`config.mk`:
```
export PLATFORM = asap7
export DESIGN_NAME = led_scan
export DESIGN_NICKNAME = d
export VERILOG_FILES = /design/src/rtl/led_scan.sv
export SDC_FILE = /design/constraint.sdc
export NUM_CORES = 1
export LEC_CHECK = 0
export ABC_AREA = 1
export BUFFER_PORTS_ARGS = -buffer_cell BUFx2_ASAP7_75t_R
export CAP_MARGIN = 30
export CORE_MARGIN = 1
export CORE_UTILIZATION = 55
export CORNER = WC
export CTS_BUF_LIST = BUFx2_ASAP7_75t_R BUFx4_ASAP7_75t_R BUFx8_ASAP7_75t_R
export CTS_CLUSTER_DIAMETER = 15
export DETAILED_ROUTE_END_ITERATION = 10
export PLACE_DENSITY = 0.77
export SLEW_MARGIN = 20
export SYNTH_ARGS = -nofsm -noshare
export SYNTH_HDL_FRONTEND = slang
export SYNTH_SLANG_ARGS = --single-unit
```
`constraint.sdc`:
```
# times in ps, capacitances in fF
create_clock -name clk -period 510 [get_ports clk]
set_input_delay 51 -clock clk [delete_from_list [all_inputs] [get_ports clk]]
set_output_delay 51 -clock clk [all_outputs]
set_load 5 [all_outputs]
```
`src/rtl/led_scan.sv`:
```
// Row-scanned LED panel driver: fetch a 64-pixel row, shift it out
// serially, latch it, then light it for DISPLAY_CYCLES clocks.
module led_scan #(
  parameter int DISPLAY_CYCLES = 256
) (
  input  logic        clk,
  input  logic        rst,
  input  logic        enable,
  output logic        frame_row_rd,
  output logic [5:0]  frame_row_addr,
  input  logic [63:0] frame_row_data,
  output logic        panel_data,
  output logic        panel_sclk,
  output logic        panel_latch,
  output logic        panel_oe_n,
  output logic [5:0]  panel_row,
  output logic        frame_done
);

  localparam logic [15:0] DISP_LAST = 16'(DISPLAY_CYCLES - 1);

  typedef enum logic [2:0] {
    IDLE, FETCH, LOAD, SHIFT, LATCH, DISPLAY
  } state_e;

  state_e      state_q, state_d;
  logic [5:0]  row_q, row_d;
  logic [5:0]  col_q, col_d;
  logic        phase_q, phase_d;
  logic [15:0] disp_q, disp_d;
  logic [63:0] sr_q, sr_d;

  logic        rd_q, rd_d;
  logic [5:0]  addr_q, addr_d;
  logic        data_q, data_d;
  logic        sclk_q, sclk_d;
  logic        latch_q, latch_d;
  logic        oe_n_q, oe_n_d;
  logic [5:0]  prow_q, prow_d;
  logic        done_q, done_d;

  always_comb begin
    state_d = state_q;
    row_d   = row_q;
    col_d   = col_q;
    phase_d = phase_q;
    disp_d  = disp_q;
    sr_d    = sr_q;
    rd_d    = 1'b0;
    addr_d  = addr_q;
    data_d  = data_q;
    sclk_d  = 1'b0;
    latch_d = 1'b0;
    oe_n_d  = 1'b1;
    prow_d  = prow_q;
    done_d  = 1'b0;
    unique case (state_q)
      IDLE: begin
        if (enable) begin
          state_d = FETCH;
          row_d   = '0;
          rd_d    = 1'b1;
          addr_d  = '0;
        end
      end
      FETCH: state_d = LOAD;
      LOAD: begin
        state_d = SHIFT;
        sr_d    = frame_row_data;
        col_d   = '0;
        phase_d = 1'b0;
        data_d  = frame_row_data[0];
      end
      SHIFT: begin
        if (!phase_q) begin
          phase_d = 1'b1;
          sclk_d  = 1'b1;
        end else if (col_q == 6'd63) begin
          state_d = LATCH;
          latch_d = 1'b1;
          prow_d  = row_q;
        end else begin
          col_d   = col_q + 6'd1;
          phase_d = 1'b0;
          data_d  = sr_q[col_d];
        end
      end
      LATCH: begin
        state_d = DISPLAY;
        disp_d  = '0;
        oe_n_d  = 1'b0;
      end
      DISPLAY: begin
        if (disp_q != DISP_LAST) begin
          disp_d = disp_q + 16'd1;
          oe_n_d = 1'b0;
        end else if (row_q != 6'd63) begin
          row_d   = row_q + 6'd1;
          state_d = FETCH;
          rd_d    = 1'b1;
          addr_d  = row_d;
        end else begin
          // frame boundary: the only place besides IDLE where enable counts
          done_d = 1'b1;
          row_d  = '0;
          if (enable) begin
            state_d = FETCH;
            rd_d    = 1'b1;
            addr_d  = '0;
          end else begin
            state_d = IDLE;
          end
        end
      end
      default: state_d = IDLE;
    endcase
  end

  always_ff @(posedge clk) begin
    if (rst) begin
      state_q <= IDLE;
      row_q   <= '0;
      col_q   <= '0;
      phase_q <= 1'b0;
      disp_q  <= '0;
      sr_q    <= '0;
      rd_q    <= 1'b0;
      addr_q  <= '0;
      data_q  <= 1'b0;
      sclk_q  <= 1'b0;
      latch_q <= 1'b0;
      oe_n_q  <= 1'b1;
      prow_q  <= '0;
      done_q  <= 1'b0;
    end else begin
      state_q <= state_d;
      row_q   <= row_d;
      col_q   <= col_d;
      phase_q <= phase_d;
      disp_q  <= disp_d;
      sr_q    <= sr_d;
      rd_q    <= rd_d;
      addr_q  <= addr_d;
      data_q  <= data_d;
      sclk_q  <= sclk_d;
      latch_q <= latch_d;
      oe_n_q  <= oe_n_d;
      prow_q  <= prow_d;
      done_q  <= done_d;
    end
  end

  assign frame_row_rd   = rd_q;
  assign frame_row_addr = addr_q;
  assign panel_data     = data_q;
  assign panel_sclk     = sclk_q;
  assign panel_latch    = latch_q;
  assign panel_oe_n     = oe_n_q;
  assign panel_row      = prow_q;
  assign frame_done     = done_q;

endmodule
```
`asap7_excerpts/config.mk`:
```
# Excerpt of asap7/config.mk
# The design's config.mk overrides what is set with ?=.
export DONT_USE_CELLS          = *x1p*_ASAP7* *xp*_ASAP7*
export DONT_USE_CELLS          += SDF* ICG*
export PLACE_DENSITY ?= 0.60
export MIN_ROUTING_LAYER       ?= M2
export MIN_CLK_ROUTING_LAYER   ?= M4
export MAX_ROUTING_LAYER       ?= M7
```
`asap7_excerpts/tech.lef`:
```
# Excerpt of asap7/lef/asap7_tech_1x_201209.lef
LAYER M1
  TYPE ROUTING ;
  DIRECTION VERTICAL ;
  PITCH 0.036 ;
  WIDTH 0.018 ;
END M1
LAYER M2
  TYPE ROUTING ;
  DIRECTION HORIZONTAL ;
  WIDTH 0.018 ;
  PITCH 0.045 0.036 ;
END M2
LAYER M3
  TYPE ROUTING ;
  DIRECTION VERTICAL ;
  PITCH 0.036 ;
  WIDTH 0.018 ;
END M3
LAYER M4
  TYPE ROUTING ;
  DIRECTION HORIZONTAL ;
  PITCH 0.048 ;
  WIDTH 0.024 ;
END M4
LAYER M5
  TYPE ROUTING ;
  DIRECTION VERTICAL ;
  PITCH 0.048 ;
  WIDTH 0.024 ;
END M5
LAYER M6
  TYPE ROUTING ;
  DIRECTION HORIZONTAL ;
  PITCH 0.064 ;
  WIDTH 0.032 ;
END M6
LAYER M7
  TYPE ROUTING ;
  DIRECTION VERTICAL ;
  PITCH 0.064 ;
  WIDTH 0.032 ;
  TYPE ROUTING ;
  DIRECTION VERTICAL ;
END M7
# Excerpt of asap7/lef/asap7sc7p5t_28_R_1x_220121a.lef
SITE asap7sc7p5t
  CLASS CORE ;
  SIZE 0.054 BY 0.270 ;
END asap7sc7p5t
```
`asap7_excerpts/setRC.tcl`:
```
# Excerpt of asap7/setRC.tcl
# kohm/um and fF/um, for estimates until the routed wires are extracted.
set_layer_rc -layer M2 -resistance 4.62311E-02 -capacitance 1.84542E-01
set_layer_rc -layer M3 -resistance 3.63251E-02 -capacitance 1.53955E-01
set_layer_rc -layer M4 -resistance 2.03083E-02 -capacitance 1.89434E-01
set_layer_rc -layer M5 -resistance 1.93005E-02 -capacitance 1.71593E-01
set_layer_rc -layer M6 -resistance 1.18619E-02 -capacitance 1.76146E-01
set_layer_rc -layer M7 -resistance 1.25311E-02 -capacitance 1.47030E-01
set_wire_rc -signal -resistance 3.23151E-02 -capacitance 1.73323E-01
set_wire_rc -clock -resistance 5.13971E-02 -capacitance 1.44549E-01
```
`asap7_excerpts/cells.lib`:
```
/* Parts of the Liberty data used for synthesis and timing (excerpt, values as in the source). It
   holds, for a selection of cell families, the type with the most total area after synthesis of the
   first run. It also covers part of the worst setup path after synthesis of the first run. Delay
   tables are given for some arcs of that path. The other tables are samples, cut to their first
   index points. Units and nominal conditions, the same in each file, are given once. Other cells,
   attributes and tables are omitted. */
/* asap7/lib/NLDM/asap7sc7p5t_AO_RVT_SS_nldm_211120.lib.gz */
library (asap7sc7p5t_AO_RVT_SS_nldm_211120) {
  delay_model : table_lookup;
  capacitive_load_unit (1,ff);
  leakage_power_unit : "1pW";
  time_unit : "1ps";
  voltage_unit : "1V";
  input_threshold_pct_fall : 50;
  input_threshold_pct_rise : 50;
  nom_temperature : 100;
  nom_voltage : 0.63;
  output_threshold_pct_fall : 50;
  output_threshold_pct_rise : 50;
  slew_lower_threshold_pct_fall : 10;
  slew_lower_threshold_pct_rise : 10;
  slew_upper_threshold_pct_fall : 90;
  slew_upper_threshold_pct_rise : 90;
  operating_conditions (PVT_0P63V_100C) {
    process : 1;
    temperature : 100;
    voltage : 0.63;
  }
  cell (AOI21x1_ASAP7_75t_R) {
    area : 0.11664;
    leakage_power () {
      value : 1808.77;
    }
    pin (Y) {
      direction : output;
      function : "(!A1 * !B) + (!A2 * !B)";
    }
    pin (A1) {
      direction : input;
      capacitance : 1.02945;
    }
    pin (A2) {
      direction : input;
      capacitance : 0.885352;
    }
    pin (B) {
      direction : input;
      capacitance : 1.06635;
    }
  }
}
/* asap7/lib/NLDM/asap7sc7p5t_OA_RVT_SS_nldm_211120.lib.gz */
library (asap7sc7p5t_OA_RVT_SS_nldm_211120) {
  cell (OA21x2_ASAP7_75t_R) {
    area : 0.10206;
    leakage_power () {
      value : 2495.68;
    }
    pin (Y) {
      direction : output;
      function : "(A1 * B) + (A2 * B)";
    }
    pin (A1) {
      direction : input;
      capacitance : 0.513005;
    }
    pin (A2) {
      direction : input;
      capacitance : 0.542924;
    }
    pin (B) {
      direction : input;
      capacitance : 0.531608;
    }
  }
}
/* asap7/lib/NLDM/asap7sc7p5t_SEQ_RVT_SS_nldm_220123.lib */
library (asap7sc7p5t_SEQ_RVT_SS_nldm_220123) {
  lu_table_template (delay_template_7x7) {
    variable_1 : input_net_transition;
    variable_2 : total_output_net_capacitance;
  }
  power_lut_template (passive_power_template_7x1) {
    variable_1 : input_transition_time;
  }
  cell (DFFHQNx1_ASAP7_75t_R) {
    area : 0.2916;
    leakage_power () {
      value : 3148.24;
    }
    pin (QN) {
      direction : output;
      function : "IQN";
      timing () {
        related_pin : "CLK";
        timing_sense : non_unate;
        timing_type : rising_edge;
        cell_rise (delay_template_7x7) {
          index_1 ("5, 10, 20, 40, 80, 160, 320");
          index_2 ("0.72, 1.44, 2.88, 5.76, 11.52, 23.04, 46.08");
          values ( \
            "68.8935, 76.5347, 89.0468, 110.158, 148.157, 222.098, 369.315", \
            "70.7005, 78.3365, 90.8545, 111.962, 149.964, 223.905, 371.122", \
            "74.3807, 82.0118, 94.5251, 115.641, 153.635, 227.579, 374.803", \
            "81.1795, 88.81, 101.323, 122.435, 160.434, 234.392, 381.591", \
            "91.51, 99.1698, 111.686, 132.8, 170.79, 244.732, 391.961", \
            "106.218, 113.873, 126.389, 147.51, 185.513, 259.439, 406.666", \
            "126.752, 134.408, 146.944, 168.06, 206.058, 280.033, 427.459" \
          );
        }
      }
    }
    pin (CLK) {
      direction : input;
      capacitance : 0.446638;
      internal_power () {
        when : "(!D * !QN)";
        fall_power (passive_power_template_7x1) {
          index_1 ("5, 10");
          values ( \
            "0.451302, 0.449199" \
          );
        }
      }
    }
    pin (D) {
      direction : input;
      capacitance : 0.524726;
    }
    ff (IQN,IQNN) {
      clocked_on : "CLK";
      next_state : "!D";
    }
  }
}
/* asap7/lib/NLDM/asap7sc7p5t_SIMPLE_RVT_SS_nldm_211120.lib.gz */
library (asap7sc7p5t_SIMPLE_RVT_SS_nldm_211120) {
  lu_table_template (delay_template_7x7_x1) {
    variable_1 : input_net_transition;
    variable_2 : total_output_net_capacitance;
  }
  cell (AND3x4_ASAP7_75t_R) {
    area : 0.20412;
    pin (Y) {
      direction : output;
      function : "(A * B * C)";
      timing () {
        related_pin : "A";
        timing_sense : positive_unate;
        timing_type : combinational;
        cell_fall (delay_template_7x7_x1) {
          index_1 ("5, 10, 20, 40, 80, 160, 320");
          index_2 ("2.88, 5.76, 11.52, 23.04, 46.08, 92.16, 184.32");
          values ( \
            "35.3681, 40.5858, 49.1358, 64.1468, 92.5759, 148.72, 260.654", \
            "36.969, 42.1861, 50.7391, 65.7481, 94.1905, 150.322, 262.239", \
            "40.3792, 45.5902, 54.1483, 69.1639, 97.618, 153.76, 265.674", \
            "47.8207, 53.0133, 61.458, 76.5, 104.981, 161.18, 273.061", \
            "60.7644, 66.1183, 74.786, 89.8894, 118.244, 174.353, 286.25", \
            "78.7685, 84.7119, 94.0069, 109.4, 138.292, 194.368, 306.016", \
            "103.471, 110.299, 120.512, 136.929, 166.098, 222.305, 333.789" \
          );
        }
      }
    }
    pin (A) {
      direction : input;
      capacitance : 0.929651;
    }
    pin (B) {
      direction : input;
      capacitance : 0.88764;
    }
    pin (C) {
      direction : input;
      capacitance : 0.919501;
    }
  }
}
```
-- Word level (Yosys, flattened, before mapping)
Index checks and enable logic that the tools add are counted.
- bits in read-only memories: 0
- memories kept: 0
- word-level logic and storage cells: 84
- bits of input ports: 67
- latch bits: 0
- register bits: 114
- bits in writable memories: 0
- muxes and demuxes: 36
- add/subtract/negate cells: 3
- order comparisons: 1
- equal/unequal tests: 14
- reduce and logical (&&, ||, !) cells: 13
- bitwise gates (word level): 3
- multiply operators: 0
- div/mod/pow operators: 0
- shift operators: 0
- operators with widths (cell ; number):
    $mux 6 ; 8
    $pmux 6 s2 ; 3
    $pmux 16 s2 ; 1
    $pmux 3 s6 ; 1
    $add 16x1->16 const B ; 1
    $mux 16 ; 1
    $ne 16x8->1 const B ; 1
    $mux 1 ; 13
    $add 6x1->6 const B ; 2
    $mux 3 ; 4
    $ne 2x2->1 const B ; 6
    $reduce_and 3->1 ; 3
    $pmux 1 s2 ; 4
    $lt 6x7->1 const B ; 1
    $bmux 1 s6 ; 1
    $eq 3x2->1 const B ; 2
    $eq 3x3->1 const B ; 2
    $eq 6x6->1 const B ; 1
    $ne 6x6->1 const B ; 1
    $reduce_bool 2->1 ; 3
    $reduce_or 3->1 ; 2
    $reduce_and 2->1 ; 2
    $reduce_and 4->1 ; 1
    $eq 3x1->1 const B ; 1
    3 further kinds ; 5

-- Longest topological paths before layout
Gate-level depths: netlist of the first run.
- depth in word-level cells: 6
- depth in mapped cells: 12
- mapped depth without buffers: 11

-- Worst setup path before layout of the first run
OpenSTA, ideal clock, no wires.
- kind: register to register
- from: register disp_q[1]
- to: register disp_q[13]
- arrival: 398.0 ps
- cell stages (with the launch flop): 11
- slack: 82.1 ps
- data required time: 480.1 ps
- cell sequence: DFFHQNx1 > NOR2x2 > NAND2x2 > NOR2x2 > AND3x4 > NAND2x1 > INVx2 > NAND2x1 > AND2x2 > OAI21x1 > AOI21x1
- word-level cells in the longest chain between the ends: 3
- elaborated cells between the ends (all ways): 6
- classes of those cells: add/sub (1); eq/ne (2); mux (2); reduce/logical (1)
- ends and longest elaborated chain (item ; RTL line ; text):
    from (decl) ; 30 ; logic [15:0] disp_q, disp_d;
    from (signal assigned) ; 140 ; disp_q <= disp_d;
    $add 16x1->16 or $ne 16x8->1 (tied branches) ; 95, 94 ;
    $mux 16 or $ne 2x2->1 (tied branches) ; n/a ;
    $pmux 16 s2 or $reduce_and 2->1 (tied branches) ; n/a ;
Parallel ways exist; a longest one is shown, timed or not. The select of a mux whose other input is x is not followed.
A chain may end at the register's enable or synchronous reset.

-- Worst setup path after layout of the first run
- from: register disp_q[1]
- to: register disp_q[9]
The elaborated chain is that of the path after synthesis.

-- The excerpt's cells in the synthesized netlist of the first run
- instances and area (cell ; number ; total area (µm²)):
    DFFHQNx1 ; 114 ; 33.242
    OA21x2 ; 113 ; 11.533
    AOI21x1 ; 79 ; 9.215
    AND3x4 ; 2 ; 0.408
    types not in the excerpt (30) ; 420 ; 37.675
    total ; 728 ; 92.073

-- Slew, load and delay along the worst setup path after synthesis of the first run
OpenSTA, ideal clock, no wires.
- kind: register to register
- launch clock arrival: 0.0 ps
- arc by arc (cell ; pins ; transitions ; slew at the input (ps) ; fanout ; load (fF) ; arc delay (ps) ; output arrival (ps)):
    DFFHQNx1 ; CLK -> QN ; rise -> rise ; 0.0 ; 3 ; 3.74 ; 93.6 ; 93.6
    NOR2x2 ; B -> Y ; rise -> fall ; 70.3 ; 3 ; 3.35 ; 34.8 ; 128.4
    NAND2x2 ; B -> Y ; fall -> rise ; 35.7 ; 3 ; 3.34 ; 29.6 ; 158.0
    NOR2x2 ; B -> Y ; rise -> fall ; 37.3 ; 4 ; 2.83 ; 25.0 ; 183.0
    AND3x4 ; A -> Y ; fall -> fall ; 36.8 ; 5 ; 3.74 ; 48.2 ; 231.1
    NAND2x1 ; B -> Y ; fall -> rise ; 20.9 ; 5 ; 3.78 ; 38.1 ; 269.2
    INVx2 ; A -> Y ; rise -> fall ; 64.3 ; 3 ; 2.68 ; 26.9 ; 296.1
    NAND2x1 ; B -> Y ; fall -> rise ; 28.3 ; 3 ; 2.32 ; 31.2 ; 327.3
    AND2x2 ; B -> Y ; rise -> rise ; 46.8 ; 1 ; 0.87 ; 38.5 ; 365.8
    OAI21x1 ; A2 -> Y ; rise -> fall ; 15.6 ; 1 ; 0.88 ; 14.5 ; 380.3
    AOI21x1 ; A2 -> Y ; fall -> rise ; 21.0 ; 1 ; 0.52 ; 17.7 ; 398.0
- arrival: 398.0 ps
- data required time: 480.1 ps
- slack: 82.1 ps

==> results_dict.tcl, run 1 <==
set metrics [dict create \
    status "completed" \
    dp_hpwl_um 1290 \
    fin_nets 1002 \
    synth_compound_area_share_pct 33.6 \
    synth.most_common_cell "DFFHQNx1" \
    crit_path_start "disp_q[1]" \
    ys.flop_type "DFFHQNx1" \
    timing.rr.end "disp_q[9]" \
    drive_above_1_share_pct 46.8 \
    path_cells "NOR2x2, NAND2x2, NOR2x2, AND3x4, AND3x1, AOI21x1, OR2x2, AOI21x1" \
    postPlaceCellArea_um2 98.3 \
    core_um2 164 \
    syn_nets 795 \
    multiInputGateArea_um2 50.1 \
    fin_crit_sh_pct 94.9 \
    wl_per_cell_um 1.79 \
    vias 6987 \
    insertion_delay_ps 115 \
    drt_first_iter_violations 170 \
    arrival_ps 584 \
    rsz0062_at_grt "no" \
    clockRootBuffer "BUFx4" \
    fillers 804 \
    cp_top_family "simple AND/OR/NAND/NOR gates" \
    clk_pin_slew_ps 23 \
    setup_tns_ps 0 \
    crit_slowest_cell "DFFHQNx1" \
    worst-setup-path-type "reg2reg" \
    p_per_area_nw_per_um2 6120 \
    grt_pass1_vias 6942 \
    yosysSeqAreaShare_pct 36.1 \
    synth_top_cells_by_count "DFFHQNx1 (114), OA21x2 (113), INVx1 (89), AOI21x1 (79), OAI21x1 (54)" \
    cts_buffers 17 \
    cts_tree "done" \
    dieHeight_um 14.9 \
    final_area_um2 113 \
    crit_cells 8 \
    place.gp.congestion 0.570 \
    path_buf_inv 0 \
    row_count 47 \
    grt_max_degree 71 \
    crit_path_max_incr_delay_ps 104 \
    reg2reg_from "disp_q[1]" \
    synth_comb_area_leader "compound AO/OA/AOI/OAI gates" \
    htreeDepth 4 \
    netlist.area_leader.share_pct 36.1 \
    avgSynthCellArea_um2 0.126 \
    track_usage_pct 10.7 \
    finalMaxSlewViolations 0 \
    clkSinkCount 114 \
    dr.pass1.iters 4 \
    fmax_ghz 2.07 \
    vias_per_cell 6.71 \
    drc 0 \
    maxSlewHeadroom_pct 33.7 \
    end_kind "flop" \
    hold_class "in2reg" \
    setup_viol 0 \
    synth_xor_area_share_pct 1.39 \
    numPortBuffers 84 \
    period_minus_slack_ps 484 \
    grt-ovfl-total 0 \
    die_w_um 14.9 \
    area_growth_syn_to_layout_pct 22.2 \
    wl_um 1870 \
    io_pins 85 \
    initial_utilization_pct 56.2 \
    crit_fanout 13 \
    synth_largest_area_cell "DFFHQNx1" \
    synth-warning-count 1 \
    synthCells 728 \
    ys_seq_elements 114 \
    syn_area_um2 92.1 \
    ant_nets 0 \
    synth-simple-area-share_pct 19.4 \
    rr_worst_depth 8 \
    p_leak_nw 1490 \
    worst_setup_path_start_kind "flop" \
    irDropWorstVdd_uv 2200 \
    crit_required_ps 610 \
    synth_area_leaders "DFFHQNx1 (36%), OA21x2 (13%), AOI21x1 (10%)" \
    worst_pin_slew_ps 212 \
    r2r_slack_ps 26 \
    synthArstFlopShare_pct 0 \
    antenna_cells 0 \
    endpoint "disp_q[9]" \
    post_cts_resize_count 0 \
    clk_path_buf_depth 2 \
    synthAdderAreaFrac_pct 0 \
    ys_types 34 \
    die-area_um2 223 \
    cap_violations 0 \
    skew_ps 6.73 \
    grt_pass1_wl_um 3150 \
    hold_viol_final 0 \
    regArea_um2 33.3 \
]
-- cells by family (layout without fill, tap and decap cells) --
family	count (synthesis)	in the layout
AO/OA/AOI/OAI	280	280
XOR/XNOR	8	8
buffers and inverters	146	366
flip-flops	114	114
AND/OR/NAND/NOR	180	180
-- worst min-delay path: stages --
cell,delay [ps]
BUFx2,26
AND3x1,37
OAI21x1,25
AOI21x1,12
-- area by class of cell --
cell class	instances	share of cell area, %
clock buffer	22	3.27
multi-input combinational	468	44.6
clock inverter	10	0.609
inverter	95	3.85
tap	94	2.44
sequential	114	29.6
timing repair buffer	239	15.7
-- where the power goes --
group	internal (mW)	switching, mW	leakage [nW]
clock	0.113	0.0829	78.1
sequential	0.266	0.0214	301
combinational	0.0943	0.109	1110
total	0.474	0.213	1490
-- sequential cells by signal, indices dropped and copies added (netlist names), 3 cells and up --
signal and count:
state_q 3, row_q 6, panel_row 6, col_q 6, sr_q 64, disp_q 16
frame_row_addr 6
-- repair_timing --
action | in CTS | in global routing
setup buffers | 0 | 0
hold buffers | 134 | 1
endpoints found under the hold margin | 64 | 1
-- through the flow --
stage	setup WS, ps	total power [mW]	cells	hold slack (ps)	util, %
global placement	45.6	0.479	875	93.6	60.0
global route	7.74	0.708	1042	11.2	68.7
detailed placement	34.3	0.481	875	93.8	60.0
CTS	25.4	0.687	1041	1.76	68.7
floorplan	82.1	0.458	728	68.1	-
finish	26.1	0.688	1042	16.0	68.7
-- cell usage in the layout (no fill, tap or decap), drive strengths merged --
master  instances
AND2           16
AND3           26
AND4            2
AO21           13
AO22            3
AO32            4
AOI21          79
AOI22           3
AOI221          1
BUF           261
DFFHQN        114
INV           105
NAND2          51
NAND3           9
NOR2           62
NOR3            4
OA21          113
OA211           7
OAI21          54
OAI22           3
OR2             2
OR3             7
OR4             1
XNOR2           1
XOR2            7
-- worst min-delay path by stage --
stage                  startpoint        to  slack (ps)  cells after the start
6_report                   enable  row_q[0]          16                      4
2_1_floorplan  frame_row_data[12]  sr_q[12]          68                      1
3_3_place_gp   frame_row_data[55]  sr_q[55]          94                      2
4_1_cts         frame_row_data[0]   sr_q[0]           2                      3
5_1_grt                    enable  row_q[0]          11                      4
3_5_place_dp   frame_row_data[23]  sr_q[23]          94                      2
-- layer usage --
layer | up-vias | GRT usage [%] | routed length (µm)
M4 | 78 | 2.97 | 123
M1 | 2821 | - | -
M3 | 320 | 23.4 | 1010
M6 | 0 | 0 | 0
M7 | - | 0 | 0
M5 | 0 | 3.56 | 70
M2 | 3768 | 21.7 | 660
Power figures use the tool's default switching activity.
==> run 2: changes to the inputs <==
Settings changed: PLACE_DENSITY 0.77 to 0.73.
==> run 2 against run 1 <==
  * Fmax up 0.88%
  * Total power down 0.97%
  * Utilization down 0.20 points
  * Count of clock-buffer cells in the layout unchanged
  * Design area down 0.30%
  * Non-clock buffer count down 5
  * Routed wire length down 0.32%
  * Highest routed layer unchanged
  * Clock power about the same
  * Clock skew up 1.2 ps
  * Global-route usage down 0.17 points
  * Largest cell class unchanged
  * Register-to-register slack better by 4 ps
==> results_dict.tcl, run 2 (same netlist as run 1, synthesis figures left out) <==
set metrics [dict create \
    fin_crit_sh_pct 94.1 \
    dp_hpwl_um 1300 \
    setup_tns_ps 0 \
    crit_required_ps 610 \
    hold_viol_final 0 \
    setup_viol 0 \
    skew_ps 7.89 \
    postCtsSetupBuffers 0 \
    clkSinkCount 114 \
    drt_first_iter_violations 97 \
    track_usage_pct 10.5 \
    layout_commonest_cell "BUFx2" \
    maxSlewHeadroom_pct 36.0 \
    grt_pass1_vias 6902 \
    ant_nets 0 \
    post_cts_resize_count 0 \
    wl_m2_um 664 \
    grt_pass1_wl_um 3070 \
    final_cell_mix "BUFx2 (227), OA21x2 (113), DFFHQNx1 (112)" \
    antenna_cells 0 \
    drive_above_1_share_pct 46.6 \
    vias 6871 \
    numPortBuffers 84 \
    area_growth_syn_to_layout_pct 21.8 \
    wl_m3_um 1010 \
    dieHeight_um 14.9 \
    min_from "rst" \
    wl_um 1860 \
    clk_path_buf_depth 2 \
    die_w_um 14.9 \
    io_pins 85 \
    largest_register_ffs 64 \
    core_um2 164 \
    hold_class "in2reg" \
    timing.rr.end "disp_q[9]" \
    fmax_ghz 2.08 \
    row_count 47 \
    top_layer "M5" \
    initial_utilization_pct 56.2 \
    rr_worst_depth 8 \
    cap_violations 0 \
    place.gp.congestion 0.545 \
    clockRootBuffer "BUFx4" \
    whs_endpoint "sr_q[50]" \
    worst_setup_path_start_kind "flop" \
    cts_buffers 17 \
    reg2reg_from "disp_q[1]" \
    irDropWorstVdd_uv 2330 \
    arrival_ps 579 \
    dr.pass1.iters 4 \
    r2r_slack_ps 30 \
    reg_top3 "sr_q (64), disp_q (16)" \
    end_kind "flop" \
    largest-register "sr_q" \
    wl_per_cell_um 1.79 \
    whs_path_depth 3 \
    htreeDepth 4 \
    rsz0062_at_grt "no" \
    drc 0 \
    vias_per_cell 6.63 \
    finalMaxSlewViolations 0 \
    crit_fanout 13 \
    grt-ovfl-total 0 \
    grt_max_degree 45 \
    clk_pin_slew_ps 23 \
    wl_m4_um 110 \
    p_per_area_nw_per_um2 6070 \
    p_leak_nw 1490 \
    cts_tree "done" \
    power_uw 681 \
    die-area_um2 223 \
    worst-setup-path-type "reg2reg" \
    worst_pin_slew_ps 205 \
    period_minus_slack_ps 480 \
    insertion_delay_ps 115 \
    fin_nets 997 \
    status "completed" \
]
-- run 2: cell types whose count changed in the layout (fill, tap and decap cells not counted), sizes merged --
cell,change
BUF,-5
-- run 2: per-layer routing --
layer	global-route usage, %	vias up
M3	23.5	286
M7	0	-
M1	-	2811
M4	2.93	81
M6	0	0
M2	20.5	3693
M5	3.78	0
-- run 2: repair_timing --
item	in CTS	in global routing
hold buffers	126	2
setup endpoints to repair	0	0
hold endpoints to repair	64	2
-- run 2: metrics by stage --
step | hold WS (ps) | std cells | setup WS (ps) | area [µm²] | utilization, %
after floorplan | 68.1 | 728 | 82.1 | 92.1 | -
after global placement | 93.6 | 877 | 38.7 | 98.6 | 60.2
after detailed placement | 93.7 | 877 | 33.5 | 98.6 | 60.2
after CTS | 0.0476 | 1035 | 26.1 | 112 | 68.4
after global routing | 6.73 | 1037 | 8.07 | 112 | 68.5
final | 13.8 | 1037 | 30.3 | 112 | 68.5
-- run 2: how the worst max path moves through the flow --
stage	start	endpoint	slack, ps
floorplan	disp_q[1]	disp_q[13]	82
CTS	disp_q[1]	disp_q[9]	26
global route	disp_q[1]	disp_q[4]	8
global placement	col_q[1]	panel_data	39
finish	disp_q[1]	disp_q[9]	30
detailed placement	disp_q[1]	disp_q[3]	34
-- run 2: where the power goes --
part           internal (mW)  leakage [nW]  switching [mW]  total, mW
Sequential             0.266           301          0.0217      0.288
Combinational         0.0928          1110           0.106      0.200
Clock                  0.109          76.1          0.0833      0.193
Total                  0.469          1490           0.211      0.681
-- run 2: area by class of cell --
type / count / area (µm²)
tap: 94 / 2.74
multi-input combinational: 468 / 50.1
timing repair buffer: 234 / 17.4
sequential: 114 / 33.3
clock buffer: 22 / 3.57
fill: 804 / 51.6
clock inverter: 10 / 0.700
inverter: 95 / 4.33
-- run 2: critical path, cell delays in order, from the launching register on --
cell	delay (ps)
DFFHQNx1	103
NOR2x2	38
NAND2x2	32
NOR2x2	26
AND3x4	50
AND3x1	34
AOI21x1	99
OR2x2	67
AOI21x1	14
==> run 3: changes to the inputs <==
Settings changed: ABC_AREA 1 to unset, PLACE_DENSITY 0.73 to 0.74.
==> run 3 against run 2 <==
  * Sequential power shrank 8.0%
  * Die area shrank 6.2%
  * Routed wire length shrank 14%
  * Non-clock buffer count shrank 47
  * Global-route usage shrank 0.85 points
  * Total power shrank 16%
  * Via count shrank 12%
  * Design area shrank 13%
  * Area after synthesis shrank 7.1%
  * Final cell count shrank 16%
  * Synthesized cell count shrank 5.9%
==> results_dict.tcl, run 3 <==
set metrics [dict create \
    largest_register_ffs 64 \
    fin_nets 841 \
    vias_per_cell 6.91 \
    synth-warning-count 1 \
    status "completed" \
    p_per_area_nw_per_um2 5860 \
    clk_pin_slew_ps 22 \
    reg_top3 "sr_q (64), disp_q (16)" \
    crit_fanout 8 \
    final_cell_mix "BUFx2 (178), DFFHQNx1 (113), NAND2x1 (94), OA211x2 (94), INVx1 (48)" \
    setup_tns_ps 0 \
    setup_viol 0 \
    cp_top_family "compound AO/OA/AOI/OAI gates" \
    grt_max_degree 55 \
    post-place-ws_ps 20.2 \
    die_w_um 14.5 \
    p_seq_share_pct 46.2 \
    skew_ps 7.23 \
    insertion_delay_ps 114 \
    p_clk_share_pct 33.0 \
    die-area_um2 209 \
    path_buf_inv 1 \
    p_int_uw 423 \
    synth_top_cells_by_count "BUFx2 (116), DFFHQNx1 (114), NAND2x1 (94), OA211x2 (94), INVx1 (49)" \
    clockRootBuffer "BUFx4" \
    wl_per_cell_um 1.83 \
    antenna_cells 0 \
    end_kind "flop" \
    cap_violations 0 \
    synthCells 685 \
    largest-register "sr_q" \
    place.gp.congestion 0.568 \
    rr_worst_depth 8 \
    path_cells "BUFx2, OR2x2, OA211x2, OA211x2, OA33x2, AOI221x1, OA21x2, AO221x1" \
    htreeDepth 4 \
    worst_setup_path_start_kind "flop" \
    synth.most_common_cell "BUFx2" \
    fmax_ghz 2.03 \
    synthArstFlopShare_pct 0 \
    grt_pass1_wl_um 2660 \
    syn_area_um2 85.5 \
    clk_path_buf_depth 2 \
    final_area_um2 98.1 \
    cts_buffers 17 \
    grt_pass1_vias 5951 \
    ys_types 33 \
    dp_hpwl_um 1130 \
    timing.rr.end "panel_data" \
    io_pins 85 \
    worst_pin_slew_ps 199 \
    dr.pass1.iters 4 \
    dieHeight_um 14.5 \
    synth_area_leaders "DFFHQNx1 (39%), OA211x2 (13%), BUFx2 (9.9%)" \
    row_count 45 \
    syn_nets 752 \
    drt_first_iter_violations 158 \
    hold_viol_final 0 \
    swShare_pct 26.2 \
    initial_utilization_pct 56.7 \
    yosysSeqAreaShare_pct 38.9 \
    final_core_util_pct 65.0 \
    area_growth_syn_to_layout_pct 14.7 \
    drc 0 \
    min_from "frame_row_data[18]" \
    hold_class "in2reg" \
    fin_crit_sh_pct 96.4 \
    p_sw_uw 151 \
    reg2reg_from "col_q[1]" \
    grt-ovfl-total 0 \
    vias 6043 \
    arrival_ps 582 \
    finalMaxSlewViolations 0 \
    wl_um 1600 \
    whs_ps 12.5 \
    crit_slowest_cell "DFFHQNx2" \
    drive_above_1_share_pct 50.4 \
    layout_commonest_cell "BUFx2" \
    r2r_slack_ps 19 \
    setup_slack_ps 18.6 \
    netlist.area_leader.share_pct 38.9 \
    synth_largest_area_cell "DFFHQNx1" \
    crit_required_ps 601 \
    fillers 782 \
    whs_endpoint "sr_q[18]" \
    worst-setup-path-type "reg2reg" \
    numPortBuffers 84 \
    rsz0062_at_grt "no" \
    cts_tree "done" \
    postCtsSetupBuffers 0 \
    period_minus_slack_ps 491 \
    combPwrFrac_pct 20.8 \
    crit_path_max_incr_delay_ps 122 \
    whs_path_depth 3 \
    core_um2 151 \
    maxSlewHeadroom_pct 37.7 \
    clkSinkCount 114 \
    postPlaceCellArea_um2 89.3 \
    avgSynthCellArea_um2 0.125 \
    irDropWorstVdd_uv 1890 \
    p_leak_nw 1350 \
    ys.flop_type "DFFHQNx1" \
    track_usage_pct 9.68 \
    cp_common_cell "OA211x2" \
    ant_nets 0 \
    ys_seq_elements 114 \
]
[run 3: cell count changes after synthesis, moves of 13 or more]
cell / before / now
OA211x2: 7 / 94
BUFx2: 30 / 116
OA21x2: 113 / 33
AOI21x1: 79 / 4
NAND2x1: 46 / 94
OAI21x1: 54 / 10
INVx1: 89 / 49
NOR2x1: 52 / 16
OR3x1: 7 / 26
BUFx3: 13 / 0
OR4x1: 1 / 14
[run 3: how the worst max path moves through the flow]
stage / from / end / depth (start not counted)
final: col_q[1] / panel_data / 8
after global routing: col_q[1] / panel_data / 7
after CTS: col_q[1] / panel_data / 8
after detailed placement: col_q[1] / panel_data / 8
after global placement: col_q[1] / panel_data / 8
after floorplan: col_q[2] / panel_data / 8
[run 3: worst min-delay path, cell delays in order]
cell,delay (ps)
BUFx2,23
BUFx2,26
OA211x2,46
[run 3: power by group through the flow]
stage          Combinational [mW]  Clock (mW)  Sequential, mW
6_report                    0.120       0.190           0.265
2_1_floorplan               0.112           0           0.270
4_1_cts                     0.119       0.192           0.265
3_5_place_dp                0.112           0           0.272
3_3_place_gp                0.111           0           0.273
5_1_grt                     0.126       0.200           0.267
[run 3: area by class of cell]
class	count	area [µm²]	share of cell area [%]
Multi-Input combinational cell	405	41.5	42.3
Sequential cell	114	33.3	33.9
Timing Repair Buffer	187	14.4	14.6
Clock buffer	21	3.50	3.57
Tap cell	90	2.62	2.67
Inverter	49	2.16	2.20
Clock inverter	9	0.700	0.713
[run 3: metal layers]
layer | global-route usage (%) | routed length, µm | up-vias
M1 | - | - | 2470
M2 | 20.7 | 582 | 3195
M3 | 19.4 | 809 | 308
M4 | 3.60 | 139 | 70
M5 | 3.60 | 67 | 0
M6 | 0 | 0 | 0
M7 | 0 | 0 | -
[run 3: logic make-up (layout without fill, tap and decap cells)]
family / after synthesis / in the layout / synth area share, %
buf+inv: 166 / 266 / 12.6
flops: 114 / 114 / 38.9
compound gates: 175 / 175 / 23.6
xor+xnor: 8 / 8 / 1.50
simple gates: 222 / 222 / 23.5
[run 3: stage by stage]
stage                     std cells  total power, mW
after floorplan                 685            0.383
after global placement          781            0.383
after detailed placement        781            0.384
after CTS                       875            0.576
after global routing            875            0.592
final                           875            0.575
[run 3: repair_timing]
item                                   in CTS  in global routing
endpoints found under the hold margin      64                  0
hold buffers                               64                  0
gates resized for setup                     0                  0
